`config.mk`:
```
export PLATFORM = ihp-sg13g2
export DESIGN_NAME = mul_seq_ctrl
export DESIGN_NICKNAME = d
export VERILOG_FILES = /design/src/rtl/mul_seq_ctrl.sv
export SDC_FILE = /design/constraint.sdc
export NUM_CORES = 1
export LEC_CHECK = 0
export ABC_AREA = 1
export ABC_CLOCK_PERIOD_IN_PS = 5200
export CORE_MARGIN = 20
export CORE_UTILIZATION = 35
export DETAILED_ROUTE_END_ITERATION = 10
export DONT_BUFFER_PORTS = 1
export GPL_ROUTABILITY_DRIVEN = 0
export PLACE_DENSITY_LB_ADDON = 0.08
export SLEW_MARGIN = 20
export SYNTH_ARGS = -nofsm -noshare
export SYNTH_HDL_FRONTEND = slang
export SYNTH_SLANG_ARGS = --single-unit
```
`constraint.sdc`:
```
create_clock -name I_CLK -period 5.2 [get_ports I_CLK]
set_clock_uncertainty 0.15 [all_clocks]
set_input_delay 0.52 -clock I_CLK [delete_from_list [all_inputs] [get_ports I_CLK]]
set_output_delay 0.52 -clock I_CLK [all_outputs]
set_load 0.05 [all_outputs]
```
`src/rtl/mul_seq_ctrl.sv`:
```
// Sequential 32-bit multiplier controller. The multiplier operand is consumed one
// 5-bit digit per cycle, through a single 32x5 shift-add multiplier.

module mul_shift5 (
  input  logic [31:0] a,
  input  logic [4:0]  b,
  output logic [31:0] p
);

  always_comb begin
    p = '0;
    for (int i = 0; i < 5; i++) begin
      if (b[i]) begin
        p = p + (a << i);
      end
    end
  end

endmodule

module mul_seq_ctrl #(
  parameter int NUM_DIGITS = 4
) (
  input  logic                    I_CLK,
  input  logic                    I_RST,
  input  logic                    I_VALID,
  output logic                    O_READY,
  input  logic [31:0]             I_A,
  input  logic [5*NUM_DIGITS-1:0] I_B,
  output logic                    O_VALID,
  input  logic                    I_READY,
  output logic [31:0]             O_PROD,
  output logic                    O_BUSY
);

  localparam int BW = 5 * NUM_DIGITS;

  typedef enum logic [1:0] {
    IDLE,
    RUN,
    DONE
  } state_t;

  state_t          state;
  state_t          state_next;
  logic [31:0]     a_reg;
  logic [BW-1:0]   b_reg;
  logic [BW-1:0]   b_shifted;
  logic [31:0]     acc;
  logic [31:0]     acc_next;
  logic [31:0]     mul_out;
  logic [2:0]      k;
  logic [4:0]      shamt;
  logic            last_digit;

  mul_shift5 u_mul (
    .a (a_reg),
    .b (b_reg[4:0]),
    .p (mul_out)
  );

  // Digit weight 5*k is built from shifts and an add so no second multiplier appears.
  assign shamt      = {k, 2'b00} + {2'b00, k};
  assign acc_next   = acc + (mul_out << shamt);
  assign b_shifted  = b_reg >> 5;
  assign last_digit = (k == 3'(NUM_DIGITS - 1)) || (b_shifted == '0);

  always_ff @(posedge I_CLK) begin
    if (I_RST) begin
      state <= IDLE;
    end else begin
      state <= state_next;
    end
  end

  always_comb begin
    state_next = state;
    O_READY    = 1'b0;
    O_BUSY     = 1'b0;
    O_VALID    = 1'b0;
    case (state)
      IDLE: begin
        O_READY = 1'b1;
        if (I_VALID) begin
          state_next = RUN;
        end
      end
      RUN: begin
        O_BUSY = 1'b1;
        if (last_digit) begin
          state_next = DONE;
        end
      end
      DONE: begin
        O_VALID = 1'b1;
        if (I_READY) begin
          state_next = IDLE;
        end
      end
      default: begin
        state_next = IDLE;
      end
    endcase
  end

  // O_PROD is loaded only when a result completes, so it holds through IDLE and
  // does not follow the accumulator being cleared by the next request.
  always_ff @(posedge I_CLK) begin
    if (I_RST) begin
      a_reg  <= '0;
      b_reg  <= '0;
      acc    <= '0;
      k      <= '0;
      O_PROD <= '0;
    end else begin
      case (state)
        IDLE: begin
          if (I_VALID) begin
            a_reg <= I_A;
            b_reg <= I_B;
            acc   <= '0;
            k     <= '0;
          end
        end
        RUN: begin
          acc   <= acc_next;
          b_reg <= b_shifted;
          k     <= k + 3'd1;
          if (last_digit) begin
            O_PROD <= acc_next;
          end
        end
        default: begin
        end
      endcase
    end
  end

endmodule

```
==> flow_metrics.env, run 1 <==
export IMPL_critPathLaunch="b_reg[0]"
export IMPL_drive_gt1_share_pct=12.3
export IMPL_setup_slack_ps=-614
export IMPL_syn_area_sq_um=26700
export IMPL_p_comb_share_pct=38.7
export IMPL_stdcell_area_sq_um=35200
export IMPL_setup_viol=23
export IMPL_vias=18100
export IMPL_cp_required_ps=5320
export IMPL_dieArea_sq_um=99800
export IMPL_pin_count=91
export IMPL_worst_ep_arrival_time_ps=5930
export IMPL_crit_path_end_kind="flip-flop"
export IMPL_dp_hpwl_um=54900
export IMPL_yosysUniqueCellTypes=34
export IMPL_layout_min_cycle_time_ps=5810
export IMPL_nFillCells=4984
export IMPL_die_h_um=316
export IMPL_drv_fanout=2
export IMPL_antenna_left=0
export IMPL_hp_class="primary input to flip-flop"
export IMPL_first_pass_iters=4
export IMPL_power_share_sequential_pct=31.8
export IMPL_avgSynthCellArea_sq_um=10.8
export IMPL_path_max_fanout=8
export IMPL_regArea_sq_um=5930
export IMPL_worst_slew_pin_slew_ps=506
export IMPL_overflow=0
export IMPL_cts_buffers=49
export IMPL_p_int_mw=3.05
export IMPL_report_final_hold_viol_count=0
export IMPL_r2r_slack_ps=-610
export IMPL_pwr_share_clk_pct=29.5
export IMPL_yosysWarningCount=1
export IMPL_tapcell_inserted=0
export IMPL_startpoint_type="flip-flop"
export IMPL_antenna_found_initial=0
export IMPL_grt_usage_pct=9.08
export IMPL_power_switching_mw=1.43
export IMPL_powerDensity_nw_per_um2=127
export IMPL_ctsHtreeMaxLevel=5
export IMPL_layout_area_overhead_vs_synth_pct=32.2
export IMPL_cpMaxStageDelayCell="dfrbpq_2"
export IMPL_worst_path_buf_inv=52
export IMPL_clkLatencyLatePin_ps=380
export IMPL_outcome="finished with violations"
export IMPL_fp_dieW_um=316
export IMPL_ff2ff_path_depth=68
export IMPL_crit_family="buffers and inverters"
export IMPL_start_util_pct=35.5
export IMPL_violations="fanout limit, setup timing"
export IMPL_placementRows=72
export IMPL_num_antenna_cells=0
export IMPL_holdPathStages=1
export IMPL_tritoncts="built"
export IMPL_path_class="flip-flop to flip-flop"
export IMPL_viasPerCell=5.26
export IMPL_peakVddDrop_mv=5.79
export IMPL_multi_input_area_sq_um=18500
export IMPL_grt_max_degree=42
export IMPL_endpoint="acc[7]"
export IMPL_seq_area_frac_synth_pct=22.2
export IMPL_max_stage_delay_ps=190
export IMPL_slew_violations=0
export IMPL_r2r_end="acc[7]"
export IMPL_ys_ff_latch=121
export IMPL_wl_per_cell_um=20.3
export IMPL_clk_pin_slew_worst_paths_ps=30
export IMPL_grt_pass1_vias=17800
export IMPL_crit_top_cell="buf_1"
export IMPL_root_buffer="buf_8"
export IMPL_dpl_instance_area_sq_um=31500
export IMPL_p_total_mw=4.48
export IMPL_core_area_sq_um=75000
export IMPL_post_route_period_util_pct=112
export IMPL_power_leakage_nw=2600
export IMPL_rsz0062_at_grt="yes"
export IMPL_cts_sinks=121
export IMPL_routed_wl_um=69900
export IMPL_r2r_start="b_reg[0]"
export IMPL_swShare_pct=31.9
export IMPL_drt_iter0_markers=724
export IMPL_syn_inst=2458
export IMPL_io_buffers=0
export IMPL_fin_nets=3491
export IMPL_maxCapViolCount=0
export IMPL_path_depth=68
export IMPL_max_slew_margin_pct=79.8
export IMPL_fmax_mhz=172
export IMPL_clk_path_buf_depth=3
export IMPL_ys_flop_type="dfrbpq_1"
export IMPL_drc=0
export IMPL_grt_pass1_wl_um=110000
==> stage by stage <==
| stage | util (%) | instances | setup TNS [ps] | setup slack, ps | hold slack [ps] |
|---|---|---|---|---|---|
| floorplan | - | 2578 | 0 | 413 | 116 |
| CTS | 45.8 | 3369 | -4490 | -333 | 8.37 |
| finish | 47.0 | 3440 | -8100 | -614 | 45.9 |
| global route | 47.0 | 3440 | -24790 | -1190 | 2.21 |
| global placement | 42.1 | 3175 | -3900 | -382 | 141 |
| detailed placement | 42.1 | 3175 | -6840 | -576 | 142 |
==> power by group through the flow <==
stage	registers (mW)	clock network, mW	logic [mW]
global placement	1.43	0	1.47
floorplan	1.40	0	1.00
detailed placement	1.44	0	1.49
finish	1.42	1.32	1.74
CTS	1.43	1.35	1.62
global route	1.43	1.41	1.95
==> cell usage in the layout (no fill, tap or decap), drive strengths merged, types with 101 or more instances in the layout <==
cell type	instances
xnor2	101
a21oi	221
inv	204
buf	992
dfrbpq	121
nand3	438
tiehi	121
o21ai	141
nand2	730
nor2	126
==> cell usage after synthesis (13+ instances only) <==
master	number	area [sq um]
nand2_2	148	1610
inv_1	186	1010
xor2_1	25	363
a21oi_1	208	1890
buf_1	73	530
xnor2_1	101	1470
and2_1	15	136
nor2b_1	42	381
nand3_1	438	3970
nor2_1	104	755
nor2_2	22	240
o21ai_1	141	1280
a21oi_2	13	189
nand2b_1	83	753
dfrbpq_1	121	5930
buf_2	41	372
nand2_1	582	4220
nand3b_1	16	203
a21o_1	18	229
buf_4	23	334
==> layer usage <==
metal / global-route usage [%] / wire length, um / up-vias
Metal4: 0.261 / 1850 / 3
Metal1: - / - / 9925
Metal3: 14.9 / 30800 / 277
Metal5: 0 / 39 / -
Metal2: 21.9 / 37300 / 7874
==> layout make-up <==
class	instances	area share [%]
tie cells	121	2.49
multi-input cells	1992	52.6
inverters	197	3.15
repair buffers	953	20.5
clock inverters	7	0.108
flip-flops and latches	121	16.8
clock buffers	49	4.27
==> how the worst min path moves through the flow <==
stage / from / slack (ps) / endpoint
6_report: I_RST / 50 / acc[29]
5_1_grt: I_RST / 2 / acc[29]
4_1_cts: I_RST / 8 / acc[4]
3_5_place_dp: acc[4] / 140 / acc[4]
3_3_place_gp: acc[4] / 140 / acc[4]
2_1_floorplan: a_reg[31] / 120 / a_reg[31]
==> kinds of logic after synthesis <==
logic type / Yosys count / synth area share, %
other: 1 / 0.0272
XOR/XNOR: 126 / 6.86
AO/OA/AOI/OAI: 388 / 13.8
AND/OR/NAND/NOR: 1478 / 47.4
flip-flops: 121 / 22.2
buffers and inverters: 344 / 9.73
==> what timing repair did <==
action                                  in CTS  in global routing
hold endpoints to repair                     0                 23
setup buffers                              138                 97
endpoints found under the setup margin      20                 33
resized for setup                           59                 84
pin swaps                                   54                 95
hold buffers                                 0                 10
(Power assumes the default switching activity.)
==> run 2, diff against run 1 <==
--- a/config.mk
+++ b/config.mk
@@ -6,7 +6,7 @@
 export NUM_CORES = 1
 export LEC_CHECK = 0
 export ABC_AREA = 1
-export ABC_CLOCK_PERIOD_IN_PS = 5200
+export ABC_CLOCK_PERIOD_IN_PS = 7210
 export CORE_MARGIN = 20
 export CORE_UTILIZATION = 35
 export DETAILED_ROUTE_END_ITERATION = 10
==> constraint.sdc (replaced) <==
create_clock -name I_CLK -period 7.21 [get_ports I_CLK]
set_clock_uncertainty 0.15 [all_clocks]
set_input_delay 0.721 -clock I_CLK [delete_from_list [all_inputs] [get_ports I_CLK]]
set_output_delay 0.721 -clock I_CLK [all_outputs]
set_load 0.05 [all_outputs]
==> flow_metrics.env, run 2 (synthesis results as in run 1) <==
export IMPL_outcome="finished with violations"
export IMPL_violations="fanout limit"
export IMPL_grt_pass1_wl_um=97600
export IMPL_core_area_sq_um=75000
export IMPL_peakVddDrop_mv=2.33
export IMPL_use_metal4_pct=0.0555
export IMPL_layout_commonest_cell="nand2_1"
export IMPL_wl_per_cell_um=23.5
export IMPL_post_route_period_util_pct=83.1
export IMPL_grt_max_degree=42
export IMPL_postCtsHoldBufs=0
export IMPL_num_antenna_cells=0
export IMPL_drc=0
export IMPL_clk_pin_slew_worst_paths_ps=40
export IMPL_drive_gt1_share_pct=9.82
export IMPL_routed_wl_um=61800
export IMPL_hp_class="flip-flop to flip-flop"
export IMPL_wl_metal4_um=675
export IMPL_worst_ep_arrival_time_ps=6100
export IMPL_drv_fanout=1
export IMPL_root_buffer="buf_8"
export IMPL_tapcell_inserted=0
export IMPL_layout_min_cycle_time_ps=5990
export IMPL_crit_top_cell="nand2_2"
export IMPL_vias=15300
export IMPL_max_slew_margin_pct=81.0
export IMPL_cts_buffers=49
export IMPL_fin_nets=2677
export IMPL_wl_metal3_um=28800
export IMPL_cp_required_ps=7320
export IMPL_crit_path_end_kind="flip-flop"
export IMPL_viasPerCell=5.85
export IMPL_placementRows=72
export IMPL_overflow=0
export IMPL_start_util_pct=35.5
export IMPL_grt_busiest_layer="Metal2"
export IMPL_dp_hpwl_um=51100
export IMPL_slew_violations=0
export IMPL_path_class="flip-flop to flip-flop"
export IMPL_ctsHtreeMaxLevel=5
export IMPL_clkLatencyLatePin_ps=390
export IMPL_clk_path_buf_depth=3
export IMPL_post_place_cells=2570
export IMPL_tritoncts="built"
export IMPL_setup_viol=0
export IMPL_whs_ps=148
export IMPL_layout_area_overhead_vs_synth_pct=7.24
export IMPL_fp_dieW_um=316
export IMPL_worst_slew_pin_slew_ps=477
export IMPL_maxCapViolCount=0
export IMPL_report_final_hold_viol_count=0
export IMPL_max_stage_delay_ps=240
export IMPL_grt_use_metal3_pct=14.1
export IMPL_post_route_util_pct=38.1
export IMPL_die_h_um=316
export IMPL_antenna_found_initial=0
export IMPL_cpMaxStageDelayCell="dfrbpq_1"
export IMPL_cts_setup_buffers=0
export IMPL_use_metal2_pct=18.6
export IMPL_startpoint_type="flip-flop"
export IMPL_fmax_mhz=167
export IMPL_fin_tns_setup_ps=0
export IMPL_rsz0062_at_grt="no"
export IMPL_drt_iter0_markers=583
export IMPL_dieArea_sq_um=99800
export IMPL_grt_usage_pct=8.11
export IMPL_power_leakage_nw=2980
export IMPL_antenna_left=0
export IMPL_wl_metal2_um=32000
export IMPL_cts_resized_gates=0
export IMPL_io_buffers=0
export IMPL_mostFrequentLayoutCells="nand2_1 (582), nand3_1 (438), a21oi_1 (208), inv_1 (193), nand2_2 (148)"
export IMPL_grt_pass1_vias=15500
export IMPL_pin_count=91
export IMPL_stdcell_count=2626
export IMPL_path_max_fanout=8
export IMPL_cts_sinks=121
export IMPL_powerDensity_nw_per_um2=100
export IMPL_first_pass_iters=5
[run 2: changes by cell type in the layout (fill, tap and decap cells not counted), sizes merged]
cell	delta
dlygate4sd3	-10
buf	-804
[run 2: path summary, 6_finish.rpt]
| path | startpoint | cells past startpoint | to | slack [ps] |
|---|---|---|---|---|
| worst max-delay path | b_reg[0] | 66 | O_PROD[31] | 1220 |
| worst min-delay path | a_reg[2] | 2 | a_reg[2] | 150 |
| worst max register to register | b_reg[0] | 66 | O_PROD[31] | 1220 |
| worst min register to register | a_reg[2] | 2 | a_reg[2] | 150 |
[run 2: cell type report]
class / count / area (sq um)
clock buffer: 49 / 1500
clock inverter: 7 / 38.1
fill: 5129 / 46400
inverter: 197 / 1100
multi-input combinational: 1992 / 18100
sequential: 121 / 5930
tie: 121 / 878
timing repair buffer: 139 / 1010
[run 2: metal layers]
layer   part of all wire [%]  vias up
Metal5                  0.49        -
Metal4                   1.1       10
Metal3                    47      129
Metal2                    52     6921
Metal1                     -     8289
[run 2: report_power, final]
| part | total (mW) | switching [mW] | internal (mW) |
|---|---|---|---|
| Clock | 0.963 | 0.300 | 0.661 |
| Combinational | 0.876 | 0.560 | 0.316 |
| Sequential | 1.03 | 0.0497 | 0.979 |
[run 2: metrics by stage]
step	power, mW	worst slack, ps	instance area (sq um)
3_3_place_gp	1.91	1300	27000
5_1_grt	3.05	562	28600
2_1_floorplan	1.73	2420	27500
3_5_place_dp	1.92	1190	27000
6_report	2.87	1220	28600
4_1_cts	2.89	1230	28600
[run 2: worst max-delay path: cells and delay by family (launching register included)]
kind | cells | cell delay [ps]
simple gates | 60 | 4700
flops | 1 | 240
buf+inv | 1 | 210
compound gates | 2 | 170
xor+xnor | 3 | 450
